**config.mk**
```make
export PLATFORM = ihp-sg13g2
export DESIGN_NAME = arc4_key_search
export DESIGN_NICKNAME = d
export VERILOG_FILES = /design/src/rtl/arc4_key_search.sv
export SDC_FILE = /design/constraint.sdc
export NUM_CORES = 1
export LEC_CHECK = 0
export ABC_CLOCK_PERIOD_IN_PS = 1300
export BUFFER_PORTS_ARGS = -buffer_cell sg13g2_buf_2
export CORE_ASPECT_RATIO = 0.7
export CORE_UTILIZATION = 47
export CTS_CLUSTER_SIZE = 7
export DETAILED_ROUTE_END_ITERATION = 10
export PLACE_DENSITY = 0.77
export SLEW_MARGIN = 5
export SYNTH_ARGS = -nofsm -noshare
export SYNTH_HDL_FRONTEND = slang
export SYNTH_SLANG_ARGS = --single-unit
```
**constraint.sdc**
```tcl
create_clock -name clk -period 1.3 [get_ports clk]
set_clock_uncertainty 0.15 [all_clocks]
set_input_delay 0.26 -clock clk [delete_from_list [all_inputs] [get_ports clk]]
set_output_delay 0.26 -clock clk [all_outputs]
set_load 0.02 [all_outputs]
```
**src/rtl/arc4_key_search.sv**
```systemverilog
// Brute-force ARC4 key search: sweeps 24-bit keys through the arc4 core and
// snoops its plaintext writes, stopping at the first fully printable result.
module arc4_key_search #(
    parameter logic [23:0] KEY_FIRST = 24'h000000,
    parameter logic [23:0] KEY_LAST  = 24'hFFFFFF,
    parameter logic [7:0]  CHAR_LO   = 8'h20,
    parameter logic [7:0]  CHAR_HI   = 8'h7E
) (
    input  logic        clk,
    input  logic        rst,
    input  logic        en,
    output logic        rdy,
    output logic [23:0] key,
    output logic        key_valid,
    output logic        a4_en,
    input  logic        a4_rdy,
    output logic        a4_rst_n,
    output logic [23:0] a4_key,
    input  logic        pt_wren,
    input  logic [7:0]  pt_addr,
    input  logic [7:0]  pt_wrdata
);

    typedef enum logic [2:0] {
        IDLE, LAUNCH, WAIT_BUSY, RUN, ABORT, NEXT, FOUND, FAIL
    } state_t;

    state_t     state;
    logic [1:0] busy_wait;
    logic       bad_write;

    // Address 0 carries the message length, so only the message bytes are screened.
    assign bad_write = pt_wren && (pt_addr != 8'd0) &&
                       ((pt_wrdata < CHAR_LO) || (pt_wrdata > CHAR_HI));

    // Start pulse is qualified by a4_rdy in the same cycle so a busy core never sees it.
    assign a4_en    = (state == LAUNCH) && a4_rdy;
    assign a4_rst_n = !rst && (state != ABORT);
    assign a4_key   = key;

    always_ff @(posedge clk or posedge rst) begin
        if (rst) begin
            state     <= IDLE;
            rdy       <= 1'b1;
            key       <= KEY_FIRST;
            key_valid <= 1'b0;
            busy_wait <= 2'd0;
        end else begin
            case (state)
                IDLE: begin
                    if (en) begin
                        state     <= LAUNCH;
                        rdy       <= 1'b0;
                        key       <= KEY_FIRST;
                        key_valid <= 1'b0;
                    end
                end
                LAUNCH: begin
                    if (a4_rdy) begin
                        state     <= WAIT_BUSY;
                        busy_wait <= 2'd0;
                    end
                end
                WAIT_BUSY: begin
                    // A core that never drops rdy missed the pulse; launch again.
                    if (!a4_rdy)
                        state <= RUN;
                    else if (busy_wait == 2'd3)
                        state <= LAUNCH;
                    else
                        busy_wait <= busy_wait + 2'd1;
                end
                RUN: begin
                    if (bad_write)
                        state <= ABORT;
                    else if (a4_rdy)
                        state <= FOUND;
                end
                ABORT: state <= NEXT;
                NEXT: begin
                    if (key == KEY_LAST) begin
                        state <= FAIL;
                    end else begin
                        key   <= key + 24'd1;
                        state <= LAUNCH;
                    end
                end
                FOUND: begin
                    key_valid <= 1'b1;
                    rdy       <= 1'b1;
                    state     <= IDLE;
                end
                FAIL: begin
                    key_valid <= 1'b0;
                    rdy       <= 1'b1;
                    state     <= IDLE;
                end
                default: state <= IDLE;
            endcase
        end
    end

endmodule

```
==> results of run 1 <==
==> area by class of cell <==
type                            instances  area (um2)  share of cell area, %
Clock inverter                          1        5.44                  0.108
Timing Repair Buffer                  156        1400                   27.7
Inverter                               14        76.2                   1.51
Sequential cell                        31        1530                   30.4
Clock buffer                           15         174                   3.45
Multi-Input combinational cell        177        1860                   36.8
==> power groups by stage <==
stage | logic [uW] | registers, uW | clock network (uW)
6_report | 951 | 1540 | 559
5_1_grt | 1040 | 1550 | 612
4_1_cts | 914 | 1530 | 568
3_5_place_dp | 843 | 1550 | 0
3_3_place_gp | 816 | 1550 | 0
2_1_floorplan | 463 | 1600 | 0
==> flip-flops by register name, indices dropped and copies added (netlist names) <==
name and count:
state 3, key_valid 1, busy_wait 2, rdy 1, a4_key 24
==> worst max-delay path, cell delays in order (launching register included) <==
cell	delay, ns
dfrbpq_2	0.19
and4_2	0.21
nand4_1	0.15
buf_2	0.13
o21ai_1	0.09
buf_2	0.14
buf_2	0.11
a21oi_1	0.04
a21o_1	0.11
==> logic make-up (layout without fill, tap and decap cells) <==
group	Yosys count	after routing
AND/OR/NAND/NOR	114	114
AO/OA/AOI/OAI	59	59
buffers and inverters	46	186
flip-flops	31	31
XOR/XNOR	3	3
multiplexers	1	1
==> per-layer routing <==
metal	vias up	track usage, %
Metal1	1172	-
Metal2	1057	20.3
Metal3	68	15.1
Metal4	0	0.363
Metal5	-	0
==> per-stage QoR <==
step	std cells	instance area [um2]	util [%]	power [uW]	worst slack [ns]
2_1_floorplan	254	3610	-	2070	-0.168
3_3_place_gp	367	4580	64.9	2360	-0.0649
3_5_place_dp	367	4580	64.9	2390	-0.135
4_1_cts	391	4940	70.1	3020	-0.0674
5_1_grt	394	5050	71.6	3200	-0.230
6_report	394	5050	71.6	3050	-0.124
==> cell usage after synthesis (all sizes together) <==
library cell	count	area, um2
or3	4	50.8
nand3	9	81.6
and3	4	50.8
nand2b	6	54.4
nor3	10	90.7
and2	5	45.4
mux2	1	18.1
nor4	6	76.2
nor2	25	185
buf	32	252
o21ai	23	209
a21oi	17	154
inv	14	76.2
a21o	13	165
nor2b	3	27.2
and4	7	103
or2	5	47.2
nand4	11	120
a221oi	2	29.0
xor2	3	43.5
nand2	19	138
dfrbpq	31	1520
a22oi	4	43.4
==> path summary, 6_finish.rpt <==
path / to
worst min-delay path: key_valid
worst min register to register: rdy
worst max-delay path: a4_key[10]
max in group asynchronous: a4_key[18]
worst max register to register: a4_key[10]
min in group asynchronous: key_valid
==> what timing repair did <==
action	in CTS	in global routing
setup buffers	9	5
resized for setup	29	18
pin swaps	17	16
endpoints found under the setup margin	27	28
==> run metrics, run 1 <==
Core Box Area=7050 um2; # setup viols final=25; Residual DRC=0; reg-to-reg setup timing slack=-0.12 ns; Total Wirelength=9390 um; Yosys cell types=29; relative slew slack=91.8%; Final HPWL DP=7310 um; max layer used=Metal4; die height=108 um; area growth from synthesis to layout=41.0%; first-pass GRT wire length=15000 um; P_sw=862 uW; startpoint types=flip-flop; Yosys warnings=1; fillers=354; share of layout cells above drive strength 1=38.1%; clock power share=18.3%; RSZ-0062 raised after global routing=true; number of hold buffers added after cts=0; Die X-Extent=139 um; maxcap violations=0; share of power burned in registers=50.5%; drt wl/cell=23.8 um; htree depth=3; compound-gate portion of the synthesized area=16.8%; Metal2 wire length=4610 um; initial DRC count=168; Worst Setup Path Type=reg2reg; Int Power=2180 uW; multiplexer share of the synthesized area=0.507%; initial antenna violation count=0; Mapped Cells=254; post-synthesis average cell area=14.1 um2; # rows=18; CTS Buf Count=9; Sw Share=28.3%; vias=2297; largest family of logic cells by synthesized area=simple AND/OR/NAND/NOR gates; Final Max Slew Viols=0; synthesized net count=275; die area=15000 um2; Sink Count=31; crit path DAT=1.39 ns; status=finished with violations; Clk Latency, worst-skew pair=0.23 ns; Initial Util=50.7%; DR vias/cell=5.83; Detail Route Antenna Nets=0; fmax=702 MHz; Tap Cells=0; mapped cell area=3580 um2; synthesized flop and latch total=31; WL Metal3=4460 um; XOR/XNOR Fraction of Synth Area=1.22%; Min Hold Slack=0.129 ns; Tightest Hold Check Type=in2reg; Comb pwr share=31.2%; pin count of the biggest net entering global routing=9; CTS tree=built; worst vdd ir=4410 uV; PortBufs=72; commonest non-fill, non-tap cell in the layout=buf_2; IO Pins=73; Total GRT Usage=8.80%; Final Hold Fails=0; setup_tns=-2.00 ns; clk slew on worst S/H paths=0.04 ns; Lkg Pwr=0.156 uW; RR Startpoint=a4_key[0]; Hold Path Stages=4; drt pass-1 iters=4; Final Cycle Share=110%; Slew @ Worst Pin=0.206 ns; final setup margin=-0.124 ns; GRT overflow=0; worst-path fanout max=5; commonest cells after routing, fill and taps aside=99 x buf_2, 56 x buf_1, 23 x o21ai_1, 22 x dfrbpq_1, 19 x nand2_1; failing checks=setup timing; vias in the first global route=2321; Nets=410; pwr/cell area=604 nW/um2; Worst setup startpoint=a4_key[0]; n_diodes=0; minimum clock period=1.42 ns; Register-to-Register Path Depth=8; max-fanout violation count=0; crit end category=flip-flop; CP Data Required Time=1.27 ns; simple-gate area share of the yosys netlist=29.9%; routability congestion estimate=0.581; Metal4 wire len=330 um; HP Start=en; register area share after synthesis=42.4%; clock tree root buffer cell=buf_4; maximum root-to-sink buffer count=2
Power figures use the tool's default switching activity.
==> run 2: changes to the inputs <==
--- a/config.mk
+++ b/config.mk
@@ -12,6 +12,7 @@
 export CTS_CLUSTER_SIZE = 7
 export DETAILED_ROUTE_END_ITERATION = 10
 export PLACE_DENSITY = 0.77
+export SETUP_SLACK_MARGIN = 0.2
 export SLEW_MARGIN = 5
 export SYNTH_ARGS = -nofsm -noshare
 export SYNTH_HDL_FRONTEND = slang
==> run 2 against run 1 <==
Effect of this change: the run still ends with setup timing unresolved; combinational power is 24% higher; global-route usage is 0.46 points lower; sequential cell count stayed put; maximum frequency is 4.7% lower; register-to-register slack worse by 0.07 ns; setup slack worse by 0.070 ns; wire length is 20% higher; critical endpoint is now a4_key[22]; largest cell class unchanged; highest routed layer is now Metal5.
==> run metrics, run 2 (synthesis results as in run 1) <==
status=finished with violations (unchanged); failing checks=setup timing (unchanged); first-pass GRT wire length=14400 um (was 15000 um); number of flip-flops in the largest register=24 (unchanged); CP peak stage delay=0.29 ns (was 0.21 ns); fin cells=406 (was 394); Sink Count=31 (unchanged); routability congestion estimate=0.580 (was 0.581); slowest CP cell=and4_2 (unchanged); relative slew slack=91.1% (was 91.8%); Final Max Slew Viols=0 (unchanged); worst vdd ir=5380 uV (was 4410 uV); Core Box Area=7050 um2 (unchanged); Tightest Hold Check Type=in2async (was in2reg); final core utilization=79.1% (was 71.6%); Inst Count DP=369 (was 367); PortBufs=72 (unchanged); DR vias/cell=6.33 (was 5.83); number of hold buffers added after cts=0 (unchanged); Metal4 wire len=1320 um (was 330 um); Lkg Pwr=0.151 uW (was 0.156 uW); Total GRT Usage=8.34% (was 8.80%); Metal2 wire length=4990 um (was 4610 um); Detail Route Antenna Nets=0 (unchanged); commonest cells after routing, fill and taps aside=96 x buf_2, 53 x buf_1, 23 x o21ai_1, 19 x nor2_1 (was 99 x buf_2, 56 x buf_1, 23 x o21ai_1, 22 x dfrbpq_1, 19 x nand2_1); RSZ-0062 raised after global routing=true (unchanged); share of layout cells above drive strength 1=44.8% (was 38.1%); initial antenna violation count=0 (unchanged); minimum clock period=1.49 ns (was 1.42 ns); worst-path cell chain=buf_2, nand4_1, nor2_1, and4_2, nand4_1, and3_1 (was and4_2, nand4_1, buf_2, o21ai_1, buf_2, buf_2, a21oi_1, a21o_1); startpoint types=flip-flop (unchanged); CP delay by family, top=simple AND/OR/NAND/NOR gates (was buffers and inverters); maximum root-to-sink buffer count=2 (unchanged); CP Data Required Time=1.26 ns (was 1.27 ns); GRT overflow=0 (unchanged); Final HPWL DP=6920 um (was 7310 um); commonest non-fill, non-tap cell in the layout=buf_2 (unchanged); drt wl/cell=27.7 um (was 23.8 um); maxcap violations=0 (unchanged); vias in the first global route=2316 (was 2321); drt pass-1 iters=5 (was 4); worst path buffer plus inverter count=1 (was 3); vias=2572 (was 2297); die area=15000 um2 (unchanged); max-fanout violation count=0 (unchanged); Worst Setup Path Type=reg2reg (unchanged); pin count of the biggest net entering global routing=9 (unchanged); Die X-Extent=139 um (unchanged); Residual DRC=0 (unchanged); initial DRC count=192 (was 168); Initial Util=50.7% (unchanged); setup_tns=-3.57 ns (was -2.00 ns); Top cell by count, worst path=nand4_1 (was buf_2); Multi-input gate area=1910 um2 (was 1860 um2); # rows=18 (unchanged); CTS Buf Count=9 (unchanged); CTS tree=built (unchanged); area growth from synthesis to layout=55.9% (was 41.0%); WL Metal3=4890 um (was 4460 um); worst-path fanout max=7 (was 5); Slew @ Worst Pin=0.222 ns (was 0.206 ns); Final Total Pwr=3300 uW (was 3050 uW); Final Hold Fails=0 (unchanged); crit path DAT=1.45 ns (was 1.39 ns); final setup margin=-0.195 ns (was -0.124 ns); # setup viols final=26 (was 25); Final Cycle Share=115% (was 110%); crit end category=flip-flop (unchanged); IO Pins=73 (unchanged); Total Wirelength=11300 um (was 9390 um); die height=108 um (unchanged); Nets=423 (was 410); clk slew on worst S/H paths=0.04 ns (about the same); htree depth=3 (unchanged); Clk Latency, worst-skew pair=0.22 ns (was 0.23 ns); fmax=669 MHz (was 702 MHz); fillers=256 (was 354); clock tree root buffer cell=buf_4 (unchanged); Reg area=1550 um2 (was 1530 um2); pwr/cell area=591 nW/um2 (was 604 nW/um2); n_diodes=0 (unchanged); DP Worst Slack=-0.103 ns (was -0.135 ns); Tap Cells=0 (unchanged)
run 2: cell types whose count changed in the layout (fill, tap and decap cells not counted), sizes merged:
cell and change:
buf +12
run 2: layout make-up:
| type | instances | share of cell area [%] |
|---|---|---|
| multi-input combinational | 177 | 34.3 |
| timing repair buffer | 169 | 33.5 |
| sequential | 31 | 27.7 |
| clock buffer | 14 | 2.99 |
| inverter | 14 | 1.40 |
| clock inverter | 1 | 0.0975 |
run 2: timing repair:
item                       4_1_cts  5_1_grt
pin swaps                       15       18
setup endpoints to repair       37       61
gates resized for setup         37       58
setup buffers                   13        9
run 2: worst paths after layout:
path                            start    endpoint  slack, ns  cells after the start
hold / removal                    rst    state[2]       0.17                      2
hold reg to reg                   rdy         rdy       0.17                      2
max in group asynchronous         rst  a4_key[17]       0.53                      3
setup / recovery           a4_key[17]  a4_key[22]      -0.19                      6
min in group clk                  rdy         rdy       0.17                      2
setup reg to reg           a4_key[17]  a4_key[22]      -0.19                      6
run 2: stage by stage:
| step | instance area (um2) | hold slack (ns) |
|---|---|---|
| after floorplan | 3640 | 0.141 |
| after CTS | 5090 | 0.137 |
| after global routing | 5580 | 0.162 |
| after global placement | 4620 | 0.142 |
| final | 5580 | 0.166 |
| after detailed placement | 4620 | 0.151 |
run 2: per-layer routing:
metal / global-route usage [%] / part of all wire, % / up-vias
Metal1: - / - / 1199
Metal2: 19.6 / 44 / 1176
Metal3: 14.3 / 43 / 184
Metal4: 0 / 12 / 13
Metal5: 0 / 0.61 / -
run 2: power breakdown:
part | switching, uW | total [uW] | internal, uW
Clock | 250 | 548 | 298
Combinational | 617 | 1180 | 567
Sequential | 70.6 | 1570 | 1490
Total | 938 | 3300 | 2360
==> run 3: changes to the inputs <==
--- a/config.mk
+++ b/config.mk
@@ -7,7 +7,6 @@
 export LEC_CHECK = 0
 export ABC_CLOCK_PERIOD_IN_PS = 1300
 export BUFFER_PORTS_ARGS = -buffer_cell sg13g2_buf_2
-export CORE_ASPECT_RATIO = 0.7
 export CORE_UTILIZATION = 47
 export CTS_CLUSTER_SIZE = 7
 export DETAILED_ROUTE_END_ITERATION = 10
==> run 3 against run 2 <==
Effect of this change: the run still ends with setup timing unresolved; global-route usage rose by 0.83 points; setup slack got worse by 0.0038 ns; clock power barely moved; sequential share of layout area fell by 0.61 points; worst hold slack got worse by 0.016 ns; clock-buffer cell count did not move; utilization fell by 0.21 points; largest cell class is now non-clock buffers; largest power group unchanged; highest routed layer unchanged.
==> run metrics, run 3 (synthesis results as in run 1) <==
status=finished with violations (unchanged); failing checks=setup timing (unchanged); RSZ-0062 raised after global routing=true (unchanged); max-fanout violation count=0 (unchanged); crit path DAT=1.43 ns (was 1.45 ns); final setup margin=-0.198 ns (was -0.195 ns); Nets=432 (was 423); Detail Route Antenna Nets=0 (unchanged); vias=2658 (was 2572); initial DRC count=205 (was 192); Sink Count=31 (unchanged); Clk Latency, worst-skew pair=0.23 ns (was 0.22 ns); # rows=22 (was 18); Worst setup startpoint=a4_key[3] (was a4_key[17]); setup_tns=-3.35 ns (was -3.57 ns); Comb pwr share=39.1% (was 35.9%); commonest cells after routing, fill and taps aside=93 x buf_2, 58 x buf_1, 23 x o21ai_1, 23 x buf_8, 18 x nand2_1 (was 96 x buf_2, 53 x buf_1, 23 x o21ai_1, 19 x nor2_1); crit end category=flip-flop (unchanged); Area after DPL=4540 um2 (was 4620 um2); Core Box Area=7220 um2 (was 7050 um2); DR vias/cell=6.40 (was 6.33); Die X-Extent=122 um (was 139 um); Total GRT Usage=9.16% (was 8.34%); maxcap violations=0 (unchanged); die area=15000 um2 (about the same); Int Power=2480 uW (was 2360 uW); Final Total Pwr=3480 uW (was 3300 uW); relative slew slack=91.1% (about the same); Slew @ Worst Pin=0.223 ns (was 0.222 ns); Initial Util=49.5% (was 50.7%); minimum clock period=1.50 ns (was 1.49 ns); Sw Share=28.6% (was 28.4%); worst-path fanout max=3 (was 7); Worst Setup Path Type=reg2reg (unchanged); CP Data Required Time=1.24 ns (was 1.26 ns); Tightest Hold Check Type=in2async (unchanged); n_diodes=0 (unchanged); GRT overflow=0 (unchanged); Residual DRC=0 (unchanged); share of power burned in registers=45.1% (was 47.5%); startpoint types=flip-flop (unchanged); vias in the first global route=2317 (was 2316); Tap Cells=0 (unchanged); htree depth=3 (unchanged); worst vdd ir=11000 uV (was 5380 uV); IO Pins=73 (unchanged); maximum root-to-sink buffer count=2 (unchanged); RR Startpoint=a4_key[3] (was a4_key[17]); routability congestion estimate=0.561 (was 0.580); final core utilization=78.9% (was 79.1%); area growth from synthesis to layout=59.2% (was 55.9%); Final Max Slew Viols=0 (unchanged); design area=5700 um2 (was 5580 um2); drt wl/cell=27.8 um (was 27.7 um); clock tree root buffer cell=buf_4 (unchanged); fmax=667 MHz (was 669 MHz); Final HPWL DP=7030 um (was 6920 um); initial antenna violation count=0 (unchanged); CTS tree=built (unchanged); P_sw=994 uW (was 938 uW); Final Hold Fails=0 (unchanged); share of layout cells above drive strength 1=45.1% (was 44.8%); PortBufs=72 (unchanged); pwr/cell area=610 nW/um2 (was 591 nW/um2); # setup viols final=25 (was 26); pin count of the biggest net entering global routing=9 (unchanged); first-pass GRT wire length=15000 um (was 14400 um); clock power share=15.8% (was 16.6%); drt pass-1 iters=4 (was 5); die height=122 um (was 108 um); Total Wirelength=11500 um (was 11300 um); number of flip-flops in the largest register=24 (unchanged); clk slew on worst S/H paths=0.04 ns (about the same); commonest non-fill, non-tap cell in the layout=buf_2 (unchanged); Lkg Pwr=0.156 uW (was 0.151 uW); CTS Buf Count=9 (unchanged); Final Cycle Share=115% (about the same)
## run 3: cell types whose count changed in the layout (fill, tap and decap cells not counted), moves of 2 or more
cell,change
buf_2,-3
nor2_2,+3
buf_1,+5
nand2b_2,-2
nand2b_1,+2
buf_8,+5
buf_4,+3
nor2_1,-3
## run 3: final timing paths
check / end / depth (start not counted) / slack [ns]
setup / recovery: a4_key[18] / 8 / -0.20
hold / removal: a4_key[17] / 2 / 0.15
setup reg to reg: a4_key[18] / 8 / -0.20
hold reg to reg: rdy / 2 / 0.15
max in group asynchronous: a4_key[8] / 3 / 0.56
min in group clk: rdy / 2 / 0.15
## run 3: timing repair
item	CTS	global route
setup buffers	22	16
hold buffers	0	0
pin swaps	28	23
endpoints found under the setup margin	45	66
endpoints found under the hold margin	0	0
cloned	0	0
resized for setup	61	51
## run 3: worst max-delay path: stages (launching register included)
cell and delay [ns]:
dfrbpq_2 0.19, and4_2 0.20, buf_2 0.09, buf_8 0.07, nand4_1 0.16, buf_1 0.12, nor3_2 0.15, a21oi_1 0.13
nor3_2 0.11
## run 3: per-stage QoR
| stage | cells | hold slack, ns | worst slack [ns] |
|---|---|---|---|
| after floorplan | 254 | 0.141 | -0.166 |
| after global placement | 362 | 0.144 | -0.103 |
| after detailed placement | 362 | 0.148 | -0.135 |
| after CTS | 399 | 0.123 | -0.0972 |
| after global routing | 415 | 0.137 | -0.260 |
| final | 415 | 0.150 | -0.198 |
## run 3: cell type report
type	count	area (um2)
Clock buffer	14	167
Clock inverter	1	5.44
Fill cell	262	1520
Inverter	14	79.8
Multi-Input combinational cell	177	1910
Sequential cell	31	1550
Timing Repair Buffer	178	1990
## run 3: routing by layer
layer	share of wire, %	routed length (um)	GRT usage, %	up-vias
Metal2	50	5710	24.9	1206
Metal1	-	-	-	1222
Metal5	0.53	61	0	-
Metal4	11	1230	0.256	15
Metal3	39	4530	12.9	215
## run 3: power groups by stage
stage / clock network (uW) / logic (uW) / registers (uW)
after detailed placement: 0 / 778 / 1570
after CTS: 550 / 1010 / 1550
after global placement: 0 / 770 / 1560
final: 550 / 1360 / 1570
after floorplan: 0 / 464 / 1600
after global routing: 599 / 1440 / 1580
